$ cat config.mk
export PLATFORM = ihp-sg13g2
export DESIGN_NAME = store_rmw_unit
export DESIGN_NICKNAME = d
export VERILOG_FILES = /design/src/rtl/store_rmw_unit_pkg.sv /design/src/rtl/store_rmw_unit_byte_lane_merge.sv /design/src/rtl/store_rmw_unit.sv
export SDC_FILE = /design/constraint.sdc
export NUM_CORES = 1
export LEC_CHECK = 0
export ABC_AREA = 1
export BUFFER_PORTS_ARGS = -buffer_cell sg13g2_buf_2
export CELL_PAD_IN_SITES_DETAIL_PLACEMENT = 1
export CELL_PAD_IN_SITES_GLOBAL_PLACEMENT = 1
export CORE_MARGIN = 30
export CORE_UTILIZATION = 40
export DETAILED_ROUTE_END_ITERATION = 6
export PLACE_DENSITY_LB_ADDON = 0.1
export SLEW_MARGIN = 40
export SYNTH_ARGS = -nofsm -noshare
export SYNTH_HDL_FRONTEND = slang
export SYNTH_SLANG_ARGS = --single-unit
$ cat constraint.sdc
create_clock -name clk -period 1.3 [get_ports clk]
set_clock_uncertainty 0.2 [all_clocks]
set_input_delay 0.065 -clock clk [delete_from_list [all_inputs] [get_ports clk]]
set_output_delay 0.065 -clock clk [all_outputs]
set_load 0.01 [all_outputs]
$ cat src/rtl/store_rmw_unit_pkg.sv
// MEM-stage store definitions shared by the store RMW unit.
// Size encodings, state encoding and the request legality check.
package store_rmw_unit_pkg;

  localparam logic [1:0] SZ_BYTE = 2'b00;
  localparam logic [1:0] SZ_HALF = 2'b01;
  localparam logic [1:0] SZ_WORD = 2'b10;
  localparam logic [1:0] SZ_ILL  = 2'b11;

  typedef enum logic [2:0] {
    ST_IDLE  = 3'd0,
    ST_READ  = 3'd1,
    ST_MERGE = 3'd2,
    ST_WRITE = 3'd3,
    ST_ERR   = 3'd4
  } state_e;

  function automatic logic req_bad(
    input logic [1:0] sz,
    input logic [1:0] off
  );
    logic bad;
    bad = 1'b0;
    case (sz)
      SZ_HALF: bad = off[0];
      SZ_WORD: bad = (off != 2'b00);
      SZ_ILL:  bad = 1'b1;
      default: bad = 1'b0;
    endcase
    return bad;
  endfunction

endpackage

$ cat src/rtl/store_rmw_unit_byte_lane_merge.sv
// Inserts a byte or halfword into a 32-bit word at the addressed lane.
// Lane order is selectable between little- and big-endian.
module byte_lane_merge
  import store_rmw_unit_pkg::*;
(
  input  logic [31:0] old_word_i,
  input  logic [31:0] new_data_i,
  input  logic [1:0]  size_i,
  input  logic [1:0]  off_i,
  input  logic        big_i,
  output logic [31:0] merged_o
);

  logic [1:0] lane;

  always_comb begin
    merged_o = old_word_i;
    // big-endian byte lane index is 3-offset
    lane = big_i ? ~off_i : off_i;
    case (size_i)
      SZ_BYTE: merged_o[{lane, 3'b000} +: 8] = new_data_i[7:0];
      SZ_HALF: begin
        if (off_i[1] ^ big_i) begin
          merged_o[31:16] = new_data_i[15:0];
        end else begin
          merged_o[15:0] = new_data_i[15:0];
        end
      end
      SZ_WORD: merged_o = new_data_i;
      default: merged_o = old_word_i;
    endcase
  end

endmodule

$ cat src/rtl/store_rmw_unit.sv
// Narrows byte/half/word stores onto a word-wide memory without byte
// enables, using read-modify-write for sub-word stores.
module store_rmw_unit
  import store_rmw_unit_pkg::*;
#(
  parameter int ADDR_W     = 32,
  parameter bit ENDIAN_BIG = 1'b0
) (
  input  logic              clk,
  input  logic              reset,
  input  logic              req_valid,
  input  logic [1:0]        req_size,
  input  logic [ADDR_W-1:0] req_addr,
  input  logic [31:0]       req_data,
  output logic              req_ready,
  output logic              busy,
  output logic              done,
  output logic              misalign_err,
  output logic [ADDR_W-1:0] mem_addr,
  output logic              mem_rd_en,
  input  logic [31:0]       mem_rd_data,
  output logic              mem_wr_en,
  output logic [31:0]       mem_wr_data
);

  state_e            state_q, state_d;
  logic [ADDR_W-1:0] addr_q;
  logic [1:0]        size_q;
  logic [31:0]       data_q;
  logic [31:0]       merge_q;
  logic [31:0]       merged;
  logic              idle;
  logic              accept;
  logic [ADDR_W-1:0] word_addr;

  assign idle      = (state_q == ST_IDLE);
  assign accept    = req_valid && idle;
  assign word_addr = {addr_q[ADDR_W-1:2], 2'b00};

  byte_lane_merge u_merge (
    .old_word_i (mem_rd_data),
    .new_data_i (data_q),
    .size_i     (size_q),
    .off_i      (addr_q[1:0]),
    .big_i      (ENDIAN_BIG),
    .merged_o   (merged)
  );

  always_ff @(posedge clk) begin
    if (reset) begin
      state_q <= ST_IDLE;
      addr_q  <= '0;
      size_q  <= '0;
      data_q  <= '0;
      merge_q <= '0;
    end else begin
      state_q <= state_d;
      if (accept) begin
        addr_q <= req_addr;
        size_q <= req_size;
        data_q <= req_data;
      end
      if (state_q == ST_MERGE) begin
        merge_q <= merged;
      end
    end
  end

  always_comb begin
    state_d = state_q;
    case (state_q)
      ST_IDLE: begin
        if (req_valid) begin
          if (req_bad(req_size, req_addr[1:0])) begin
            state_d = ST_ERR;
          end else if (req_size == SZ_WORD) begin
            state_d = ST_WRITE;
          end else begin
            state_d = ST_READ;
          end
        end
      end
      ST_READ:  state_d = ST_MERGE;
      ST_MERGE: state_d = ST_WRITE;
      ST_WRITE: state_d = ST_IDLE;
      ST_ERR:   state_d = ST_IDLE;
      default:  state_d = ST_IDLE;
    endcase
  end

  // reset masks strobes so an in-flight WRITE never reaches memory
  always_comb begin
    req_ready    = idle || reset;
    busy         = !idle && !reset;
    done         = 1'b0;
    misalign_err = 1'b0;
    mem_addr     = '0;
    mem_rd_en    = 1'b0;
    mem_wr_en    = 1'b0;
    mem_wr_data  = '0;
    if (!reset) begin
      case (state_q)
        ST_READ: begin
          mem_rd_en = 1'b1;
          mem_addr  = word_addr;
        end
        ST_WRITE: begin
          mem_wr_en   = 1'b1;
          done        = 1'b1;
          mem_addr    = word_addr;
          mem_wr_data = (size_q == SZ_WORD) ? data_q : merge_q;
        end
        ST_ERR:  misalign_err = 1'b1;
        default: ;
      endcase
    end
  end

endmodule

==> results.sh, run 1 <==
export IMPL_outcome="finished with violations"
export IMPL_violations="hold timing, fanout limit, setup timing"
export IMPL_power_density_nw_per_um2=567.0
export IMPL_synthTopCellsByArea="dfrbpq_1 46%, a21oi_1 9.6%, nand2_1 9.3%"
export IMPL_arrival_ps=1200
export IMPL_start_util_pct=40.29
export IMPL_postRouteAntennaNets=0
export IMPL_stdcell_area_um2=17010
export IMPL_hold_start="reset"
export IMPL_slew_headroom_pct=88.59
export IMPL_clkTransAtPathRegs_ps=30
export IMPL_use_metal2_pct=23.45
export IMPL_worstSetupPathType="flip-flop to output port"
export IMPL_num_antenna_cells=0
export IMPL_worstRegToRegCells=7
export IMPL_grt_ovfl_total=0
export IMPL_fillCellCount=1774
export IMPL_rrSetupSlack_ps=0
export IMPL_area_delta_synth_final_pct=59.66
export IMPL_end_kind="output port"
export IMPL_slew_violations=0
export IMPL_layout_nets=1315
export IMPL_yosys_register_bits=101
export IMPL_yosysWarnings=1
export IMPL_top_usage_layer="Metal2"
export IMPL_cp_slowest_cell="dfrbpq_2"
export IMPL_fp_dieArea_um2=49820
export IMPL_grt_use_total_pct=8.925
export IMPL_antenna_found_initial=0
export IMPL_tritoncts="built"
export IMPL_gp_congestion=0.5590
export IMPL_synth_avg_cell_area_um2=14.11
export IMPL_hold_end="addr_q[12]$_SDFFE_PP0P_"
export IMPL_hold_viol=6
export IMPL_finalPower_uw=9647
export IMPL_r2r_start="state_q[2]$_SDFFE_PP0P_"
export IMPL_ys_seq_area_share_pct=46.44
export IMPL_hold_path_class="primary input to flip-flop"
export IMPL_drive_gt1_share_pct=30.66
export IMPL_cts_root_buf="buf_8"
export IMPL_wire_per_inst_um=29.36
export IMPL_rsz0062_at_grt="true"
export IMPL_critPathMaxFanout=4
export IMPL_grt_pass1_vias=6787
export IMPL_fin_ws_ps=-161.5
export IMPL_die_height_um=223.2
export IMPL_cts_max_path_buffers=2
export IMPL_setup_viol=32
export IMPL_max_cap_viol_count=0
export IMPL_final_cell_mix="186 x buf_2, 110 x nand2_1, 101 x tiehi"
export IMPL_synth_top_area_share_pct=46.44
export IMPL_core_area_um2=26450
export IMPL_totalWireLength_um=35910
export IMPL_synthFlopType="dfrbpq_1"
export IMPL_ys_types=27
export IMPL_tap_cells=0
export IMPL_synthCells=755
export IMPL_period_share_pct=112.4
export IMPL_drc=0
export IMPL_drv_fanout=1
export IMPL_place_area_um2=13080
export IMPL_max_stage_delay_ps=190
export IMPL_crit_family="buffers and inverters"
export IMPL_firstDrtPassIters=4
export IMPL_crit_required_ps=1030
export IMPL_hold_depth=5
export IMPL_cts_buffers_inserted=17
export IMPL_fin_crit_ps=1461
export IMPL_final_common_cell="buf_2"
export IMPL_holdWs_ps=-29.59
export IMPL_startpoint_type="flip-flop"
export IMPL_dp_hpwl_um=24050
export IMPL_netlist_area_um2=10660
export IMPL_power_leakage_uw=0.6045
export IMPL_worstMarginPinSlew_ps=286.2
export IMPL_io_pins=171
export IMPL_num_rows=43
export IMPL_critPathBufInv=6
export IMPL_cts_max_level=4
export IMPL_utilization_pct=64.33
export IMPL_cts_sinks=101
export IMPL_fin_tns_setup_ps=-3692
export IMPL_grt_pass1_wl_um=50830
export IMPL_drt_first_iter_violations=402
export IMPL_synth_area_leader_cell="dfrbpq_1"
export IMPL_vias=6591
export IMPL_portBuffers=168
export IMPL_max_freq_mhz=684.2
export IMPL_grt_max_degree=17
export IMPL_grt_use_metal3_pct=13.27
export IMPL_clock_latency_ps=300
export IMPL_max_vdd_ir_drop_uv=11310
export IMPL_reg2reg_to="data_q[25]$_SDFFE_PP0P_"
export IMPL_metal4_usage_pct=0.09444
export IMPL_crit_chain="inv_4 -> nand2_2 -> nor3_2 -> buf_2 -> inv_4 -> buf_16 -> buf_8 -> a21oi_2 -> buf_8"
export IMPL_die_w_um=223.2
export IMPL_avgViaCountPerCell=5.389
==> per-stage QoR <==
stage	setup slack, ps	cells
floorplan	224.0	856
global placement	27.40	1058
detailed placement	27.66	1058
CTS	-168.3	1199
global route	-229.4	1223
finish	-161.5	1223
==> where the power goes <==
group | switching [uW] | internal (uW) | total (uW)
combinational | 957 | 953 | 1910
clock | 964 | 1870 | 2830
sequential | 193 | 4710 | 4900
==> registers in the layout (all words and copies together) (netlist names) <==
name     flops
data_q      32
state_q      3
size_q       2
addr_q      32
merge_q     32
==> worst min-delay path, cell delays in order <==
cell and delay, ps:
buf_2 90, inv_1 50, buf_2 110, nand2_1 60
a22oi_1 50
==> cells in the mapped netlist (2+ instances only) <==
cell and instances:
nand2_1 136, a21oi_1 113, dfrbpq_1 101, o21ai_1 85
inv_1 76, nor2_1 63, nand3_1 34, a22oi_1 30
buf_4 18, nor2b_1 17, buf_1 14, buf_8 14
buf_2 12, nor2_2 12, inv_2 7, nor2b_2 5
nand2_2 4, nor3_2 4, nor3_1 2
==> final cells by class <==
cell class,count,area (um2),area share [%]
Multi-Input combinational cell,510,4696,27.60
Sequential cell,101,4957,29.14
Clock buffer,17,749.3,4.404
Timing Repair Buffer,397,5307,31.19
Inverter,84,497.1,2.922
Clock inverter,11,59.88,0.3519
Tie cell,103,747.5,4.394
==> metal layers <==
layer / routed length (um) / share of wire (%)
Metal5: 4 / 0.011
Metal4: 1507 / 4.2
Metal3: 14650 / 41
Metal2: 19740 / 55
==> cell families (layout without fill, tap and decap cells) <==
| logic type | Yosys count | after routing | synth area share, % |
|---|---|---|---|
| compound gates | 229 | 229 | 20.05 |
| buf+inv | 142 | 509 | 12.06 |
| flops | 101 | 101 | 46.44 |
| other cells | 2 | 103 | 0.1362 |
| simple gates | 281 | 281 | 21.32 |
==> worst max path at each step <==
stage / startpoint / to / depth (start not counted) / slack [ps]
after floorplan: size_q[0]$_SDFFE_PP0P_ / merge_q[13]$_SDFFE_PP0P_ / 7 / 220
after global routing: state_q[2]$_SDFFE_PP0P_ / mem_wr_data[9] / 9 / -230
after detailed placement: state_q[1]$_SDFFE_PP0P_ / merge_q[28]$_SDFFE_PP0P_ / 6 / 30
after CTS: state_q[2]$_SDFFE_PP0P_ / mem_wr_data[2] / 8 / -170
final: state_q[2]$_SDFFE_PP0P_ / mem_wr_data[22] / 9 / -160
after global placement: state_q[1]$_SDFFE_PP0P_ / merge_q[7]$_SDFFE_PP0P_ / 5 / 30
==> what timing repair did <==
item,CTS,global route
gates resized for setup,65,116
endpoints found under the hold margin,101,0
endpoints found under the setup margin,64,153
hold buffers,102,0
setup buffers,13,26
pin swaps,1,29
(Power assumes the default switching activity.)
==> inputs of run 2 (changes only) <==
- clock period: 1.3 -> 1.65 ns (I/O delays scaled with it)
==> run 2 against run 1 <==
Effect of this change:
- the run ends with fanout limit unresolved
- first-iteration DRC count shrank 23%
- sequential cell count is the same
- combinational power shrank 38%
- cell count shrank 2.2%
- via count shrank 4.6%
- critical endpoint is now mem_addr[28]
==> results.sh, run 2 (synthesis gave the netlist of run 1 again) <==
export IMPL_io_pins=171
export IMPL_cp_slowest_cell="dfrbpq_2"
export IMPL_die_w_um=223.2
export IMPL_cts_max_path_buffers=2
export IMPL_grt_max_degree=17
export IMPL_drt_first_iter_violations=309
export IMPL_violations="fanout limit"
export IMPL_drive_gt1_share_pct=21.49
export IMPL_avgViaCountPerCell=5.258
export IMPL_cts_root_buf="buf_8"
export IMPL_wire_per_inst_um=27.64
export IMPL_tap_cells=0
export IMPL_max_freq_mhz=634.5
export IMPL_slew_headroom_pct=85.29
export IMPL_slew_violations=0
export IMPL_power_leakage_uw=0.6649
export IMPL_core_area_um2=26450
export IMPL_crit_top_cell="buf_2"
export IMPL_clkTransAtPathRegs_ps=30
export IMPL_dp_hpwl_um=24360
export IMPL_grt_ovfl_total=0
export IMPL_fp_dieArea_um2=49820
export IMPL_final_common_cell="buf_2"
export IMPL_outcome="finished with violations"
export IMPL_stdcell_area_um2=15530
export IMPL_grt_pass1_vias=6834
export IMPL_num_rows=43
export IMPL_crit_chain="inv_2 -> nand2_2 -> buf_2 -> buf_2 -> buf_2 -> nor2_1 -> buf_2"
export IMPL_fin_ws_ps=73.87
export IMPL_end_kind="output port"
export IMPL_grt_pass1_wl_um=48820
export IMPL_pre_cts_ws_ps=154.6
export IMPL_cts_sinks=101
export IMPL_setup_viol=0
export IMPL_postRouteAntennaNets=0
export IMPL_place_area_um2=12740
export IMPL_period_share_pct=95.52
export IMPL_clock_latency_ps=320
export IMPL_tritoncts="built"
export IMPL_cts_max_level=4
export IMPL_area_delta_synth_final_pct=45.75
export IMPL_max_cap_viol_count=0
export IMPL_multi_input_area_um2=4429
export IMPL_vias=6288
export IMPL_hold_viol=0
export IMPL_crit_required_ps=1370
export IMPL_totalWireLength_um=33060
export IMPL_die_height_um=223.2
export IMPL_max_vdd_ir_drop_uv=13240
export IMPL_worstSetupPathType="flip-flop to output port"
export IMPL_start_util_pct=40.29
export IMPL_power_density_nw_per_um2=468.7
export IMPL_arrival_ps=1290
export IMPL_max_stage_delay_ps=190
export IMPL_critPathMaxFanout=8
export IMPL_reg_largest_list="addr_q (32), data_q (32), merge_q (32)"
export IMPL_worstMarginPinSlew_ps=368.8
export IMPL_fin_crit_ps=1576
export IMPL_firstDrtPassIters=5
export IMPL_num_antenna_cells=0
export IMPL_fillCellCount=1890
export IMPL_fin_tns_setup_ps=0
export IMPL_hold_path_class="primary input to flip-flop"
export IMPL_startpoint_type="flip-flop"
export IMPL_cts_buffers_inserted=17
export IMPL_drv_fanout=1
export IMPL_gp_congestion=0.5564
export IMPL_drc=0
export IMPL_rsz0062_at_grt="true"
export IMPL_grt_use_total_pct=8.554
export IMPL_utilization_pct=58.72
export IMPL_portBuffers=168
export IMPL_antenna_found_initial=0
export IMPL_regArea_um2=4953
export IMPL_layout_nets=1288
export IMPL_final_cell_mix="183 x buf_2, 134 x nand2_1, 112 x a21oi_1"
[run 2: final cells by class]
class | count | area share [%]
Clock inverter | 11 | 0.3855
Timing Repair Buffer | 370 | 26.44
Multi-Input combinational cell | 510 | 28.52
Inverter | 84 | 3.131
Sequential cell | 101 | 31.89
Tie cell | 103 | 4.813
Clock buffer | 17 | 4.825
[run 2: worst max-delay path: cells and delay by family (launching register included)]
family	cells	cell delay (ps)
buf+inv	5	580
flops	1	190
simple gates	2	220
[run 2: per-layer routing]
metal,up-vias,wire length [um],track usage [%]
Metal1,3307,-,-
Metal2,2882,18540,21.91
Metal3,99,13860,13.18
Metal4,0,652,0.06010
Metal5,-,0,0
[run 2: worst paths after layout]
path	start	to	slack (ps)	cells after the start
worst max-delay path	state_q[2]$_SDFFE_PP0P_	mem_addr[28]	70	7
worst min-delay path	reset	merge_q[5]$_SDFFE_PP0P_	40	4
worst max register to register	state_q[1]$_SDFFE_PP0P_	merge_q[18]$_SDFFE_PP0P_	170	6
worst min register to register	data_q[27]$_SDFFE_PP0P_	data_q[27]$_SDFFE_PP0P_	90	2
[run 2: through the flow]
step / power, uW / cells / hold WS [ps]
finish: 7280 / 1196 / 35.03
global route: 7570 / 1196 / 45.63
floorplan: 4544 / 856 / -6.974
global placement: 4793 / 1048 / 62.34
detailed placement: 4815 / 1048 / 64.66
CTS: 7228 / 1180 / 18.31
[run 2: where the power goes]
part           switching [uW]  internal [uW]  total, uW
clock network             771           1470       2250
logic                     654            523       1180
registers                 148           3710       3860
total                    1570           5710       7280
[run 2: timing repair]
action,4_1_cts,5_1_grt
pin swaps,2,3
endpoints found under the hold margin,101,0
hold buffers,101,0
setup buffers,3,16
endpoints found under the setup margin,38,39
gates resized for setup,7,35
==> inputs of run 3 (changes only) <==
- SETUP_SLACK_MARGIN: default -> 0.15
==> run 3 against run 2 <==
Effect of this change:
- critical endpoint is now mem_wr_data[27]
- combinational power increased by 5%
- first-iteration DRC count increased by 28%
- highest routed layer is now Metal5
- sequential power about the same
- clock power about the same
- setup slack improved by 70 ps
- fmax increased by 4.7%
- count of clock-buffer cells in the layout unchanged
- register-to-register slack about the same
- the run still ends with fanout limit unresolved
- power increased by 0.89%
- hold slack got worse by 3.9 ps
- cell count increased by 1.8%
==> results.sh, run 3 (synthesis gave the netlist of run 1 again) <==
export IMPL_outcome="finished with violations"
export IMPL_violations="fanout limit"
export IMPL_antenna_found_initial=0
export IMPL_die_w_um=223.2
export IMPL_metal2_length_um=19170
export IMPL_hold_end="merge_q[6]$_SDFFE_PP0P_"
export IMPL_die_height_um=223.2
export IMPL_cp_slowest_cell="dfrbpq_2"
export IMPL_hold_path_class="primary input to flip-flop"
export IMPL_hold_depth=4
export IMPL_power_leakage_uw=0.6431
export IMPL_firstDrtPassIters=4
export IMPL_postRouteAntennaNets=0
export IMPL_clkPwrFrac_pct=30.5
export IMPL_clkTransAtPathRegs_ps=30
export IMPL_num_rows=43
export IMPL_setup_viol=0
export IMPL_hold_viol=0
export IMPL_p_comb_share_pct=16.9
export IMPL_final_common_cell="buf_2"
export IMPL_grt_pass1_vias=6946
export IMPL_layout_cells_non_filler=1218
export IMPL_internal_power_uw=5739
export IMPL_cts_max_level=4
export IMPL_slew_headroom_pct=85.02
export IMPL_worstMarginPinSlew_ps=375.5
export IMPL_stdcell_area_um2=16010
export IMPL_switchingPower_uw=1604
export IMPL_fin_crit_ps=1506
export IMPL_rrSetupSlack_ps=170
export IMPL_wire_per_inst_um=28.13
export IMPL_drv_fanout=1
export IMPL_regArea_um2=4957
export IMPL_critPathMaxFanout=7
export IMPL_cts_max_path_buffers=2
export IMPL_worstRegToRegCells=6
export IMPL_arrival_ps=1220
export IMPL_max_vdd_ir_drop_uv=13240
export IMPL_area_delta_synth_final_pct=50.21
export IMPL_avgViaCountPerCell=5.362
export IMPL_max_freq_mhz=664.1
export IMPL_cts_sinks=101
export IMPL_cp_depth=8
export IMPL_max_cap_viol_count=0
export IMPL_gp_congestion=0.5564
export IMPL_max_stage_delay_ps=200
export IMPL_worstSetupPathType="flip-flop to output port"
export IMPL_power_density_nw_per_um2=458.8
export IMPL_drive_gt1_share_pct=24.38
export IMPL_critPathBufInv=5
export IMPL_grt_ovfl_total=0
export IMPL_crit_required_ps=1370
export IMPL_fp_dieArea_um2=49820
export IMPL_startpoint_type="flip-flop"
export IMPL_fin_tns_setup_ps=0
export IMPL_layout_nets=1310
export IMPL_final_cell_mix="182 x buf_2, 120 x nand2_1, 102 x dlygate4sd3_1"
export IMPL_place_area_um2=12740
export IMPL_num_antenna_cells=0
export IMPL_finalPower_uw=7344
export IMPL_totalWireLength_um=34260
export IMPL_start_util_pct=40.29
export IMPL_multi_input_area_um2=4563
export IMPL_r2r_start="state_q[2]$_SDFFE_PP0P_"
export IMPL_end_kind="output port"
export IMPL_switching_share_pct=21.84
export IMPL_crit_chain="inv_4 -> nand2_2 -> nor3_2 -> inv_2 -> buf_8 -> buf_1 -> a21oi_2 -> buf_2"
export IMPL_tap_cells=0
export IMPL_rsz0062_at_grt="true"
export IMPL_slew_violations=0
export IMPL_wl_metal4_um=907
export IMPL_cts_root_buf="buf_8"
export IMPL_dp_hpwl_um=24360
export IMPL_clock_latency_ps=320
export IMPL_fillCellCount=1855
export IMPL_hold_start="reset"
export IMPL_wl_metal3_um=14150
export IMPL_period_share_pct=91.26
export IMPL_reg_largest_list="addr_q (32), data_q (32), merge_q (32)"
export IMPL_drc=0
export IMPL_crit_family="buffers and inverters"
export IMPL_io_pins=171
export IMPL_portBuffers=168
export IMPL_sequentialPowerShare_pct=52.6
export IMPL_grt_max_degree=17
export IMPL_tritoncts="built"
export IMPL_drt_first_iter_violations=397
export IMPL_reg2reg_to="state_q[1]$_SDFFE_PP0P_"
export IMPL_core_area_um2=26450
export IMPL_grt_pass1_wl_um=50900
export IMPL_vias=6531
export IMPL_cts_buffers_inserted=17
export IMPL_grt_use_total_pct=8.918
export IMPL_dp_cells=1048
run 3: cell types whose count changed in the layout (fill, tap and decap cells not counted), moves of 7 or more:
| cell | previous run | this run |
|---|---|---|
| nand2_1 | 134 | 120 |
| nand2_2 | 6 | 20 |
| a21oi_1 | 112 | 99 |
| buf_8 | 8 | 15 |
| a21oi_2 | 2 | 15 |
| buf_1 | 71 | 84 |
run 3: layout make-up:
type,count,share of cell area (%)
Sequential cell,101,30.97
Inverter,84,3.106
Tie cell,103,4.670
Multi-Input combinational cell,510,28.51
Clock inverter,11,0.3741
Clock buffer,17,4.681
Timing Repair Buffer,392,27.69
run 3: power by group through the flow:
stage | logic (uW) | registers [uW] | clock network (uW)
3_3_place_gp | 912 | 3880 | 0
6_report | 1240 | 3860 | 2240
3_5_place_dp | 928 | 3890 | 0
4_1_cts | 1170 | 3860 | 2280
2_1_floorplan | 730 | 3810 | 0
5_1_grt | 1370 | 3880 | 2380
run 3: how the worst max path moves through the flow:
stage | endpoint | start
finish | mem_wr_data[27] | state_q[2]$_SDFFE_PP0P_
global route | mem_wr_data[0] | size_q[1]$_SDFFE_PP0P_
CTS | mem_wr_data[2] | state_q[2]$_SDFFE_PP0P_
detailed placement | mem_wr_data[22] | size_q[1]$_SDFFE_PP0P_
global placement | merge_q[21]$_SDFFE_PP0P_ | state_q[1]$_SDFFE_PP0P_
floorplan | mem_wr_data[28] | size_q[1]$_SDFFE_PP0P_
run 3: routing by layer:
metal / track usage (%) / part of all wire, % / up-vias
Metal4: 0.2318 / 2.6 / 5
Metal5: 0 / 0.085 / -
Metal3: 13.31 / 41 / 123
Metal2: 23.22 / 56 / 3041
Metal1: - / - / 3362
run 3: what timing repair did:
item / CTS / global route
setup endpoints to repair: 40 / 86
setup buffers: 27 / 13
pin swaps: 3 / 4
resized for setup: 61 / 36
hold endpoints to repair: 101 / 0
hold buffers: 102 / 0
run 3: per-stage QoR:
step	hold WS (ps)	util [%]	worst slack [ps]
after global placement	62.34	48.17	182.0
after CTS	9.279	59.46	122.8
after floorplan	-6.974	-	564.6
after global routing	34.34	60.52	26.68
final	31.10	60.52	144.3
after detailed placement	64.66	48.17	154.6
run 3: worst reg2reg max path, delay by kind of cell, from the launching register on:
kind                   cells  stage delay [ps]
AND/OR/NAND/NOR            2              260
buffers and inverters      3              620
flip-flops                 1              200
AO/OA/AOI/OAI              1               70
